File: src/rtl/alu_arbiter.sv
// alu_arbiter
//
// Shares one combinational ALU between two requesters. Port 0 is the EX-stage
// requester, port 1 an auxiliary unit (CSR, address generation, ...). A granted
// request is registered into a single issue stage that drives the ALU. On the
// next edge the ALU result is captured into a one-entry response buffer owned by
// the issuing port. Port 0 can be flushed, which drops both its in-flight issue
// and its buffered response.
//
// Parameters
//   FIXED_PRIO     0: round-robin between eligible ports, 1: port 0 always wins
//
// Ports
//   clk, rst_n                     clock, asynchronous active-low reset
//   flush0                         drop all port-0 work this cycle
//   reqN_valid / reqN_ready        request handshake, ready is the grant
//   reqN_op, reqN_a, reqN_b        ALU opcode and operands
//   rspN_valid / rspN_ready        response handshake
//   rspN_result, rspN_zero         buffered ALU result and zero flag
//   alu_op_out, alu_a_out,
//   alu_b_out                      issue register contents, to the ALU
//   alu_result_in, alu_zero_in     ALU outputs

module alu_arbiter #(
  parameter bit FIXED_PRIO = 1'b0
) (
  input  logic        clk,
  input  logic        rst_n,
  input  logic        flush0,

  input  logic        req0_valid,
  output logic        req0_ready,
  input  logic [4:0]  req0_op,
  input  logic [31:0] req0_a,
  input  logic [31:0] req0_b,

  input  logic        req1_valid,
  output logic        req1_ready,
  input  logic [4:0]  req1_op,
  input  logic [31:0] req1_a,
  input  logic [31:0] req1_b,

  output logic        rsp0_valid,
  input  logic        rsp0_ready,
  output logic [31:0] rsp0_result,
  output logic        rsp0_zero,

  output logic        rsp1_valid,
  input  logic        rsp1_ready,
  output logic [31:0] rsp1_result,
  output logic        rsp1_zero,

  output logic [4:0]  alu_op_out,
  output logic [31:0] alu_a_out,
  output logic [31:0] alu_b_out,
  input  logic [31:0] alu_result_in,
  input  logic        alu_zero_in
);

  // Issue stage
  logic        iss_valid_q, iss_valid_d;
  logic        iss_id_q,    iss_id_d;
  logic [4:0]  op_q,        op_d;
  logic [31:0] a_q,         a_d;
  logic [31:0] b_q,         b_d;

  // Round-robin pointer: names the port preferred on a tie
  logic        prio_q,      prio_d;

  // Response buffers
  logic        rsp0_valid_q,  rsp0_valid_d;
  logic [31:0] rsp0_result_q, rsp0_result_d;
  logic        rsp0_zero_q,   rsp0_zero_d;
  logic        rsp1_valid_q,  rsp1_valid_d;
  logic [31:0] rsp1_result_q, rsp1_result_d;
  logic        rsp1_zero_q,   rsp1_zero_d;

  // Arbitration
  logic elig0, elig1;
  logic cand0, cand1;
  logic gnt0,  gnt1;
  logic land0, land1;

  always_comb begin
    // A port with its own op in flight is blocked, which caps each port at one
    // op every two cycles. A full response buffer only blocks its port when the
    // consumer is not draining it this cycle, so drain and refill overlap.
    elig0 = !(iss_valid_q && !iss_id_q) && (!rsp0_valid_q || rsp0_ready) && !flush0;
    elig1 = !(iss_valid_q &&  iss_id_q) && (!rsp1_valid_q || rsp1_ready);

    cand0 = req0_valid && elig0;
    cand1 = req1_valid && elig1;

    gnt0  = cand0 && (!cand1 || FIXED_PRIO || !prio_q);
    gnt1  = cand1 && !gnt0;

    // The issued op completes this edge; a flushed port-0 op is discarded.
    land0 = iss_valid_q && !iss_id_q && !flush0;
    land1 = iss_valid_q &&  iss_id_q;
  end

  assign req0_ready = gnt0;
  assign req1_ready = gnt1;

  // Issue register and round-robin pointer
  always_comb begin
    iss_valid_d = gnt0 || gnt1;
    iss_id_d    = iss_id_q;
    op_d        = op_q;
    a_d         = a_q;
    b_d         = b_q;
    prio_d      = prio_q;
    if (gnt0) begin
      iss_id_d = 1'b0;
      op_d     = req0_op;
      a_d      = req0_a;
      b_d      = req0_b;
      prio_d   = 1'b1;
    end else if (gnt1) begin
      iss_id_d = 1'b1;
      op_d     = req1_op;
      a_d      = req1_a;
      b_d      = req1_b;
      prio_d   = 1'b0;
    end
  end

  // Response buffers: a landing result takes precedence over a drain, so the
  // buffer refills without a bubble. Flush beats a landing port-0 result.
  always_comb begin
    rsp0_valid_d  = rsp0_valid_q;
    rsp0_result_d = rsp0_result_q;
    rsp0_zero_d   = rsp0_zero_q;
    if (flush0) begin
      rsp0_valid_d = 1'b0;
    end else if (land0) begin
      rsp0_valid_d  = 1'b1;
      rsp0_result_d = alu_result_in;
      rsp0_zero_d   = alu_zero_in;
    end else if (rsp0_ready) begin
      rsp0_valid_d = 1'b0;
    end

    rsp1_valid_d  = rsp1_valid_q;
    rsp1_result_d = rsp1_result_q;
    rsp1_zero_d   = rsp1_zero_q;
    if (land1) begin
      rsp1_valid_d  = 1'b1;
      rsp1_result_d = alu_result_in;
      rsp1_zero_d   = alu_zero_in;
    end else if (rsp1_ready) begin
      rsp1_valid_d = 1'b0;
    end
  end

  always_ff @(posedge clk or negedge rst_n) begin
    if (!rst_n) begin
      iss_valid_q   <= 1'b0;
      iss_id_q      <= 1'b0;
      op_q          <= '0;
      a_q           <= '0;
      b_q           <= '0;
      prio_q        <= 1'b0;
      rsp0_valid_q  <= 1'b0;
      rsp0_result_q <= '0;
      rsp0_zero_q   <= 1'b0;
      rsp1_valid_q  <= 1'b0;
      rsp1_result_q <= '0;
      rsp1_zero_q   <= 1'b0;
    end else begin
      iss_valid_q   <= iss_valid_d;
      iss_id_q      <= iss_id_d;
      op_q          <= op_d;
      a_q           <= a_d;
      b_q           <= b_d;
      prio_q        <= prio_d;
      rsp0_valid_q  <= rsp0_valid_d;
      rsp0_result_q <= rsp0_result_d;
      rsp0_zero_q   <= rsp0_zero_d;
      rsp1_valid_q  <= rsp1_valid_d;
      rsp1_result_q <= rsp1_result_d;
      rsp1_zero_q   <= rsp1_zero_d;
    end
  end

  assign alu_op_out  = op_q;
  assign alu_a_out   = a_q;
  assign alu_b_out   = b_q;

  assign rsp0_valid  = rsp0_valid_q;
  assign rsp0_result = rsp0_result_q;
  assign rsp0_zero   = rsp0_zero_q;
  assign rsp1_valid  = rsp1_valid_q;
  assign rsp1_result = rsp1_result_q;
  assign rsp1_zero   = rsp1_zero_q;

  // Structural invariants of the arbiter
  a_one_grant: assert property (@(posedge clk) disable iff (!rst_n)
    !(req0_ready && req1_ready));
  a_no_self_grant0: assert property (@(posedge clk) disable iff (!rst_n)
    !(req0_ready && iss_valid_q && !iss_id_q));
  a_no_self_grant1: assert property (@(posedge clk) disable iff (!rst_n)
    !(req1_ready && iss_valid_q && iss_id_q));
  a_flush_blocks0: assert property (@(posedge clk) disable iff (!rst_n)
    !(req0_ready && flush0));

endmodule
File: config.mk
export PLATFORM = asap7
export DESIGN_NAME = alu_arbiter
export DESIGN_NICKNAME = d
export VERILOG_FILES = /design/src/rtl/alu_arbiter.sv
export SDC_FILE = /design/constraint.sdc
export NUM_CORES = 1
export LEC_CHECK = 0
export ABC_AREA = 1
export BUFFER_PORTS_ARGS = -buffer_cell BUFx2_ASAP7_75t_R
export CORE_MARGIN = 2.5
export CORE_UTILIZATION = 45
export CORNER = TC
export DETAILED_ROUTE_END_ITERATION = 6
export GPL_TIMING_DRIVEN = 0
export PLACE_DENSITY = 0.77
export SLEW_MARGIN = 10
export SYNTH_ARGS = -nofsm -noshare
export SYNTH_HDL_FRONTEND = slang
export SYNTH_SLANG_ARGS = --single-unit
File: constraint.sdc
# times in ps, capacitances in fF
create_clock -name clk -period 790 [get_ports clk]
set_input_delay 118.5 -clock clk [delete_from_list [all_inputs] [get_ports clk]]
set_output_delay 118.5 -clock clk [all_outputs]
set_load 2 [all_outputs]
# After elaboration in Yosys (flattened, before gate mapping)
# Cells that the tools add are included.
# op_classes
reduce_logical	27
multipliers	0
eq_ne	0
n_mux	15
div_mod_pow	0
bitwise	1
n_lt_le_gt_ge	0
shift	0
addsub	0
# ops
operator	n
$mux W32	4
$logic_and A1 B1 Y1	10
$mux W5	2
$logic_not A1 Y1	9
$mux W1	9
$logic_or A1 B1 Y1	4
$reduce_bool A2 Y1	2
$reduce_bool A3 Y1	1
$reduce_and A2 Y1	1
$not A1 Y1	1
# totals
latchBits	0
mem_bits_ro	0
n_memories	0
elab_cells	55
inputBits	178
output_inout_bits	139
register_bits	140
mem_bits_rw	0

# Longest topological paths before layout
# Gate-level depths: netlist (run 1).
# logic_depth
ltp_word	11
depth_mapped	10
mapped_depth_nobuf	7

# Least setup slack after synthesis (run 1)
# OpenSTA, ideal clock, no wires.
# synth_timing
path_type	input port to output port
from	input flush0
to	output req0_ready
stages	8
path_buffers	3
required_time_ps	671.5
path_slack_ps	415.9
arrival_time_ps	255.6
cell_sequence	INVx1 OAI21x1 NOR2x1 BUFx6f INVx2 AOI21x1 BUFx12f BUFx12f
# synth_via
elab_chain_len	4
# synth_lines
item	line	source
start: declaration	29	input logic flush0,
$logic_not A1 Y1	88	elig0 = !(iss_valid_q && !iss_id_q) && (!rsp0_valid_q || rsp0_ready) && !flush0;
$logic_and A1 B1 Y1	88	
$logic_and A1 B1 Y1	91	cand0 = req0_valid && elig0;
$logic_and A1 B1 Y1	94	gnt0 = cand0 && (!cand1 || FIXED_PRIO || !prio_q);
end: declaration	32	output logic req0_ready,
# Every way passes these cells.

# Worst setup path in the final report (run 1)
# layout_timing
from	register iss_id_q
to	output req0_ready
# layout_via
elab_chain_len	7
elab_cells_between_ends	13
classes_between	reduce/logical: 13
# layout_lines
item	line	source
start: declaration	62	logic iss_id_q, iss_id_d;
start signal: assignment	172	iss_id_q <= iss_id_d;
$logic_not A1 Y1 / $logic_and A1 B1 Y1 (equally long branches)	88, 89	
$logic_and A1 B1 Y1 / $logic_not A1 Y1 (equally long branches)	88, 89	
$logic_not A1 Y1 / $logic_and A1 B1 Y1 (equally long branches)	88, 89	
$logic_and A1 B1 Y1 (on tied branches)	88, 92	
$logic_and A1 B1 Y1 / $logic_not A1 Y1 (equally long branches)	88, 94	
$logic_and A1 B1 Y1 / $logic_or A1 B1 Y1 (equally long branches)	91, 94	
$logic_and A1 B1 Y1 (*)	94	
# Every way passes the cells marked *; elsewhere a longest branch is shown, timed or not.

==> results of run 1 <==
==> area by class of cell <==
class	instances	area, µm²	area share
multi-input combinational	424	50.10	0.3256
clock inverter	14	2.172	0.01412
inverter	145	6.371	0.04141
buffer	45	5.103	0.03317
sequential	140	53.07	0.3450
tap	116	3.383	0.02199
timing repair buffer	318	23.95	0.1557
tie	140	6.124	0.03980
clock buffer	18	3.572	0.02322
==> path summary, 6_finish.rpt <==
path / start / to
max: iss_id_q / req0_ready
min: rst_n / rsp0_result[18]
max reg2reg: iss_id_q / alu_b_out[3]
min reg2reg: rsp1_result[22] / rsp1_result[22]
max in group asynchronous: rst_n / alu_b_out[29]
min in group clk: req0_a[11] / alu_a_out[11]
==> power by group through the flow <==
stage          Clock, W  Combinational (W)  Sequential [W]
2_1_floorplan         0           0.000441        0.000429
3_3_place_gp          0           0.000625        0.000436
3_5_place_dp          0           0.000632        0.000437
4_1_cts        0.000210           0.000634        0.000433
5_1_grt        0.000216           0.000660        0.000439
6_report       0.000207           0.000623        0.000432
==> stage by stage <==
step	hold slack, ps	total power (W)	instance area, µm²	worst slack, ps
CTS	37.30	0.001277	153.8	325.8
detailed placement	76.68	0.001070	148.1	354.1
floorplan	74.57	0.0008703	120.8	415.9
global placement	76.70	0.001061	147.2	353.4
finish	35.13	0.001263	153.8	329.6
global route	34.16	0.001315	153.8	313.1
==> kinds of logic (layout without fill, tap and decap cells) <==
family / after synthesis / count (layout) / synth area share
AOI/OAI and AO/OA: 142 / 142 / 0.1269
buffers and inverters: 190 / 540 / 0.1001
DFF: 140 / 140 / 0.4628
other: 1 / 140 / 0.0003814
and+or+nand+nor: 282 / 282 / 0.3099
==> cell usage in the layout (no fill, tap or decap), types with 2 or more instances in the layout <==
cell,netlist,routed
AO21x1,69,69
AOI21x1,71,71
BUFx10,0,17
BUFx12f,8,8
BUFx2,28,343
BUFx24,0,2
BUFx3,5,5
BUFx4f,2,2
BUFx6f,2,2
CKINVDCx5p33,0,2
DFFASRHQNx1,140,140
INVx1,143,143
INVx2,2,2
INVx4,0,3
INVx5,0,2
INVx6,0,3
INVx8,0,2
NAND2x1,41,41
NAND2x2,98,98
NOR2x1,71,71
NOR3x1,70,70
OAI21x1,2,2
TIEHIx1,1,140
==> state kept, by name (all words and copies together), names as in the netlist <==
| name | cells |
|---|---|
| rsp1_result | 32 |
| rsp0_zero | 1 |
| iss_valid_q | 1 |
| prio_q | 1 |
| alu_op_out | 5 |
| rsp1_zero | 1 |
| rsp0_valid | 1 |
| rsp1_valid | 1 |
| alu_b_out | 32 |
| iss_id_q | 1 |
| alu_a_out | 32 |
| rsp0_result | 32 |
==> critical path, delay by kind of cell (launching register included) <==
family | cells | cell delay [ps]
AND/OR/NAND/NOR | 1 | 16
AO/OA/AOI/OAI | 2 | 35
buffers and inverters | 6 | 125
flip-flops | 1 | 76
==> per-layer routing <==
layer	track usage	routed length [µm]	vias to the layer above
M1	-	-	3110
M2	0.1721	973	4350
M3	0.1405	1238	637
M4	0.07982	697	167
M5	0.04552	281	4
M6	0	1	0
M7	0	0	-
==> flow_summary.json, run 1 <==
{
  "pwr-share-clk": 0.164,
  "drive_gt1_frac": 0.3987,
  "async_flop_share": 1.000,
  "wl_um": 3191,
  "area_delta_synth_final_pct": 34.15,
  "rsz0062_at_grt": "false",
  "finalSetupTns_ps": 0,
  "status": "complete, no violations",
  "p_int_w": 0.0007290,
  "final-max-slew-violation-count": 0,
  "maxSlewHeadroom": 0.6603,
  "synth.distinct_cells": 18,
  "synthesis.area_um2": 114.7,
  "crit_path_end_kind": "output port",
  "fillers": 1331,
  "port-buffer-count": 316,
  "initial_core_util": 0.4613,
  "insertion_delay_ps": 84,
  "p_leak_nw": 102.4,
  "num_io_pins": 317,
  "grt-ovfl-total": 0,
  "ys_seq_elements": 140,
  "dp_cells": 1328,
  "layout.cells.non_filler": 1360,
  "finalSetupViolCount": 0,
  "vdd_drop_max_mv": 3.141,
  "max_freq_mhz": 2172,
  "layout_min_cycle_time_ps": 460.4,
  "drt_first_pass_iters": 4,
  "cts_setup_buffers": 0,
  "finalClockSkew_ps": 5.699,
  "fp.dieW_um": 20.96,
  "nets": 1409,
  "rows": 58,
  "ys_seq_area_frac": 0.4628,
  "critPathMaxStageDelay_ps": 76,
  "ys.flop_type": "DFFASRHQNx1",
  "tightest_slew_ps": 108.7,
  "cts_buffer_depth": 2,
  "ctsHoldBuffers": 0,
  "ys_warn_count": 1,
  "yosysTopAreaCell": "DFFASRHQNx1",
  "fin_crit_sh": 0.5828,
  "cap_violations": 0,
  "crit_path_start_kind": "flop",
  "net-switching-power_w": 0.0005339,
  "grt_pass1_vias": 7887,
  "die_h_um": 20.96,
  "avgSynthCellArea_um2": 0.1519,
  "clock_sinks": 140,
  "p_sw_frac": 0.4227,
  "cts_buffers": 17,
  "wl_per_cell_um": 2.346,
  "htreeDepth": 4,
  "powerDensity_mw_per_mm2": 8209,
  "grt_first_pass_wirelength_um": 4700,
  "cts.clk_slew.worst_paths_ps": 19,
  "track_usage": 0.08697,
  "pwr-share-seq": 0.342,
  "critPathRequiredTime_ps": 672,
  "vias_per_cell": 6.079,
  "vias": 8268,
  "synth.most_common_cell": "INVx1",
  "hold_viol_final": 0,
  "die_area_um2": 439.5,
  "combPwrFrac": 0.494,
  "reg2regPathDepth": 10,
  "crit_type": "flop to output port",
  "rrSetupSlack_ps": 505,
  "synth_top_area_share": 0.4628,
  "hp-class": "input port to asynchronous set/reset pin",
  "ant_nets": 0,
  "first_iter_violations": 168,
  "grt_max_degree": 57,
  "root_buffer": "BUFx4",
  "post-route-util": 0.6188,
  "synth_area_leaders": "DFFASRHQNx1 46%, NAND2x2 12%, NOR3x1 9.8%, AOI21x1 7.2%, INVx1 5.5%",
  "dp_hpwl_um": 2648,
  "core_um2": 248.6,
  "crit_chain": "INVx2, OAI21x1, NOR2x1, BUFx6f, INVx2, AOI21x1, BUFx12f, BUFx12f, BUFx2",
  "antennaDiodeCount": 0,
  "synthCells": 755,
  "crit_arrival_ps": 342,
  "cts_tree": "done",
  "ys_top_cells_by_count": "143 x INVx1, 140 x DFFASRHQNx1, 98 x NAND2x2, 71 x AOI21x1, 71 x NOR2x1",
  "slowest_stage": "DFFASRHQNx1",
  "critPathMaxFanout": 10,
  "drc": 0,
  "place.gp.congestion": 0.5354,
  "cts_resized": 0
}
Power figures use the tool's default switching activity.
==> inputs of run 2 (changes only) <==
clock period = 450 ps   (was 790 ps; I/O delays follow)
==> flow_summary.json, run 2 (synthesized netlist as in run 1, its figures left out) <==
{
  "status": "complete, no violations",
  "ant_nets": 0,
  "cts_buffer_depth": 2,
  "hold_viol_final": 0,
  "critPathMaxFanout": 10,
  "hp-class": "input port to flop",
  "port-buffer-count": 316,
  "wl_um": 3237,
  "maxSlewHeadroom": 0.6553,
  "insertion_delay_ps": 84,
  "final_cell_mix": "387 x BUFx2, 143 x INVx1, 140 x DFFASRHQNx1, 140 x TIEHIx1, 98 x NAND2x2",
  "drive_gt1_frac": 0.4193,
  "die_h_um": 20.96,
  "p_leak_nw": 105.4,
  "fin_crit_sh": 0.9114,
  "antennaDiodeCount": 0,
  "final-max-slew-violation-count": 0,
  "rsz0062_at_grt": "false",
  "grt_max_degree": 57,
  "max_freq_mhz": 2438,
  "finalSetupViolCount": 0,
  "root_buffer": "BUFx4",
  "wl_m2_um": 987,
  "track_usage": 0.08722,
  "crit_type": "flop to output port",
  "cts.clk_slew.worst_paths_ps": 19,
  "first_iter_violations": 179,
  "nets": 1453,
  "ctsHoldBuffers": 5,
  "crit_arrival_ps": 343,
  "fillers": 1302,
  "area_delta_synth_final_pct": 36.94,
  "vdd_drop_max_mv": 5.486,
  "place.gp.congestion": 0.5354,
  "grt_first_pass_wirelength_um": 4717,
  "finalSetupTns_ps": 0,
  "num_io_pins": 317,
  "fp.dieW_um": 20.96,
  "drc": 0,
  "initial_core_util": 0.4613,
  "rows": 58,
  "crit_path_start_kind": "flop",
  "cts_resized": 0,
  "htreeDepth": 4,
  "die_area_um2": 439.5,
  "drt_first_pass_iters": 3,
  "cts_buffers": 17,
  "route.m3.wl_um": 1276,
  "powerDensity_mw_per_mm2": 14200,
  "grt-ovfl-total": 0,
  "vias_per_cell": 6.018,
  "holdWs_ps": 2.873,
  "cap_violations": 0,
  "layout_min_cycle_time_ps": 410.1,
  "cts_setup_buffers": 0,
  "critPathRequiredTime_ps": 383,
  "m4_length_um": 700,
  "core_um2": 248.6,
  "vias": 8449,
  "wl_per_cell_um": 2.306,
  "crit_path_end_kind": "output port",
  "clock_sinks": 140,
  "grt_pass1_vias": 7904,
  "dp_hpwl_um": 2648,
  "finalClockSkew_ps": 5.812,
  "tightest_slew_ps": 110.3,
  "cts_tree": "done",
  "layout_commonest_cell": "BUFx2"
}
-- run 2: path summary, 6_finish.rpt --
path	from	endpoint	slack [ps]	cells past startpoint
max	iss_id_q	req0_ready	40	9
min	req1_a[17]	alu_a_out[17]	3	3
max reg2reg	iss_id_q	alu_op_out[2]	150	11
min reg2reg	rsp0_result[0]	rsp0_result[0]	77	2
max in group asynchronous	rst_n	alu_b_out[30]	286	5
min in group asynchronous	rst_n	rsp0_result[18]	16	3
-- run 2: metrics by stage --
step	cell area (µm²)	total power, W	std cells	util	worst slack (ps)
after floorplan	120.8	0.001528	894	-	170.9
after global placement	147.2	0.001863	1326	0.5920	115.4
after detailed placement	148.1	0.001878	1328	0.5957	116.1
after CTS	154.2	0.002243	1365	0.6203	36.76
after global routing	157.1	0.002320	1404	0.6317	24.50
final	157.1	0.002230	1404	0.6317	39.86
-- run 2: final cells by class --
class,count,area (µm²),area share
Sequential cell,140,53.07,0.3379
Multi-Input combinational cell,424,50.10,0.3190
Timing Repair Buffer,362,27.16,0.1729
Inverter,145,6.371,0.04057
Tie cell,140,6.124,0.03899
Buffer,45,5.103,0.03249
Clock buffer,18,3.572,0.02274
Tap cell,116,3.383,0.02154
Clock inverter,14,2.172,0.01383
-- run 2: routing by layer --
layer,part of all wire,vias to the layer above,GRT usage
M3,0.39,655,0.1412
M7,0,-,0
M1,-,3198,-
M6,0,0,0
M2,0.30,4424,0.1731
M4,0.22,170,0.07920
M5,0.084,2,0.04552
-- run 2: power breakdown --
part	internal, W	switching [W]
sequential	0.000619	0.000141
combinational	0.000484	0.000621
clock	0.000185	0.000180
-- run 2: critical path, cell delays in order, from the launching register on --
cell,delay [ps]
DFFASRHQNx1,76
INVx2,17
OAI21x1,16
NOR2x1,16
BUFx6f,24
INVx2,9
AOI21x1,18
BUFx12f,29
BUFx12f,21
BUFx2,25
==> inputs of run 3 (changes only) <==
clock period = 460 ps   (was 450 ps; I/O delays follow)
==> flow_summary.json, run 3 (synthesized netlist as in run 1, its figures left out) <==
{
  "hold_viol_final": 0,
  "final_cell_area_um2": 154.6,
  "finalClockSkew_ps": 5.724,
  "maxSlewHeadroom": 0.6580,
  "layout_min_cycle_time_ps": 410.8,
  "num_io_pins": 317,
  "vdd_drop_max_mv": 5.380,
  "grt_first_pass_wirelength_um": 4702,
  "place.gp.congestion": 0.5354,
  "crit_arrival_ps": 342,
  "crit_path_end_kind": "output port",
  "core_um2": 248.6,
  "antennaDiodeCount": 0,
  "rsz0062_at_grt": "false",
  "drive_gt1_frac": 0.4035,
  "grt_max_degree": 57,
  "insertion_delay_ps": 84,
  "initial_core_util": 0.4613,
  "ant_nets": 0,
  "clock_sinks": 140,
  "area_delta_synth_final_pct": 34.78,
  "die_h_um": 20.96,
  "cts.clk_slew.worst_paths_ps": 19,
  "finalSetupTns_ps": 0,
  "cts_tree": "done",
  "cts_resized": 0,
  "critPathMaxFanout": 10,
  "grt-ovfl-total": 0,
  "finalSetupViolCount": 0,
  "tightest_slew_ps": 109.4,
  "post-route-util": 0.6217,
  "first_iter_violations": 182,
  "wl_um": 3210,
  "cap_violations": 0,
  "final-max-slew-violation-count": 0,
  "crit_path_start_kind": "flop",
  "drc": 0,
  "root_buffer": "BUFx4",
  "dp_hpwl_um": 2648,
  "drt_first_pass_iters": 4,
  "grt_pass1_vias": 7893,
  "vias_per_cell": 6.045,
  "hp-class": "input port to asynchronous set/reset pin",
  "htreeDepth": 4,
  "crit_type": "flop to output port",
  "fin_crit_sh": 0.8931,
  "nets": 1419,
  "holdWs_ps": 1.288,
  "final_cell_mix": "353 x BUFx2, 143 x INVx1, 140 x DFFASRHQNx1, 140 x TIEHIx1, 98 x NAND2x2",
  "fp.dieW_um": 20.96,
  "powerDensity_mw_per_mm2": 14040,
  "die_area_um2": 439.5,
  "status": "complete, no violations",
  "layout_commonest_cell": "BUFx2",
  "cts_buffers": 17,
  "max_freq_mhz": 2434,
  "p_leak_nw": 103.1,
  "cts_buffer_depth": 2,
  "vias": 8282,
  "track_usage": 0.08700,
  "wl_per_cell_um": 2.343,
  "placedInstanceArea_um2": 148.1,
  "rows": 58,
  "port-buffer-count": 316,
  "critPathRequiredTime_ps": 391
}
run 3: changes by cell type in the layout (fill, tap and decap cells not counted), sizes merged:
cell  before  now
BUF      425  391
run 3: routing by layer:
metal | share of wire | track usage | vias up | wire (µm)
M6 | 0 | 0 | 0 | 0
M4 | 0.21 | 0.07982 | 173 | 689
M1 | - | - | 3130 | -
M5 | 0.088 | 0.04552 | 2 | 283
M3 | 0.39 | 0.1407 | 633 | 1250
M7 | 0 | 0 | - | 0
M2 | 0.31 | 0.1721 | 4344 | 988
run 3: final timing paths:
| path | cells past startpoint | startpoint | slack, ps | to |
|---|---|---|---|---|
| max | 9 | iss_id_q | 49 | req0_ready |
| min | 2 | rst_n | 1 | rsp0_result[18] |
| max reg2reg | 10 | iss_id_q | 176 | alu_b_out[3] |
| min reg2reg | 2 | rsp1_result[22] | 77 | rsp1_result[22] |
| max in group asynchronous | 4 | rst_n | 316 | alu_b_out[29] |
| min in group clk | 3 | req0_a[11] | 2 | alu_a_out[11] |
run 3: cell type report:
cell class                 count  area, µm²
multi-input combinational    424      50.10
clock buffer                  18      3.572
tap                          116      3.383
buffer                        45      5.103
fill                        1322      94.04
timing repair buffer         328      24.68
clock inverter                14      2.172
sequential                   140      53.07
tie                          140      6.124
inverter                     145      6.371
run 3: power breakdown:
part	internal, W	switching (W)
sequential	0.000605	0.000137
clock	0.000181	0.000176
combinational	0.000467	0.000605
run 3: critical path: stages (launching register included):
cell	delay, ps
DFFASRHQNx1	76
INVx2	17
OAI21x1	16
NOR2x1	16
BUFx6f	24
INVx2	9
AOI21x1	18
BUFx12f	29
BUFx12f	22
BUFx2	24
run 3: metrics by stage:
step,total power (W),setup WS (ps),instances
final,0.002171,49.18,1370
after global routing,0.002260,32.63,1370
after CTS,0.002193,45.26,1361
after detailed placement,0.001837,123.1,1328
after global placement,0.001823,122.4,1326
after floorplan,0.001495,179.4,894
run 3: timing repair:
action                                 4_1_cts  5_1_grt
setup buffers                                0        0
endpoints found under the hold margin       34        9
hold buffers                                 1        9
setup endpoints to repair                    0        0
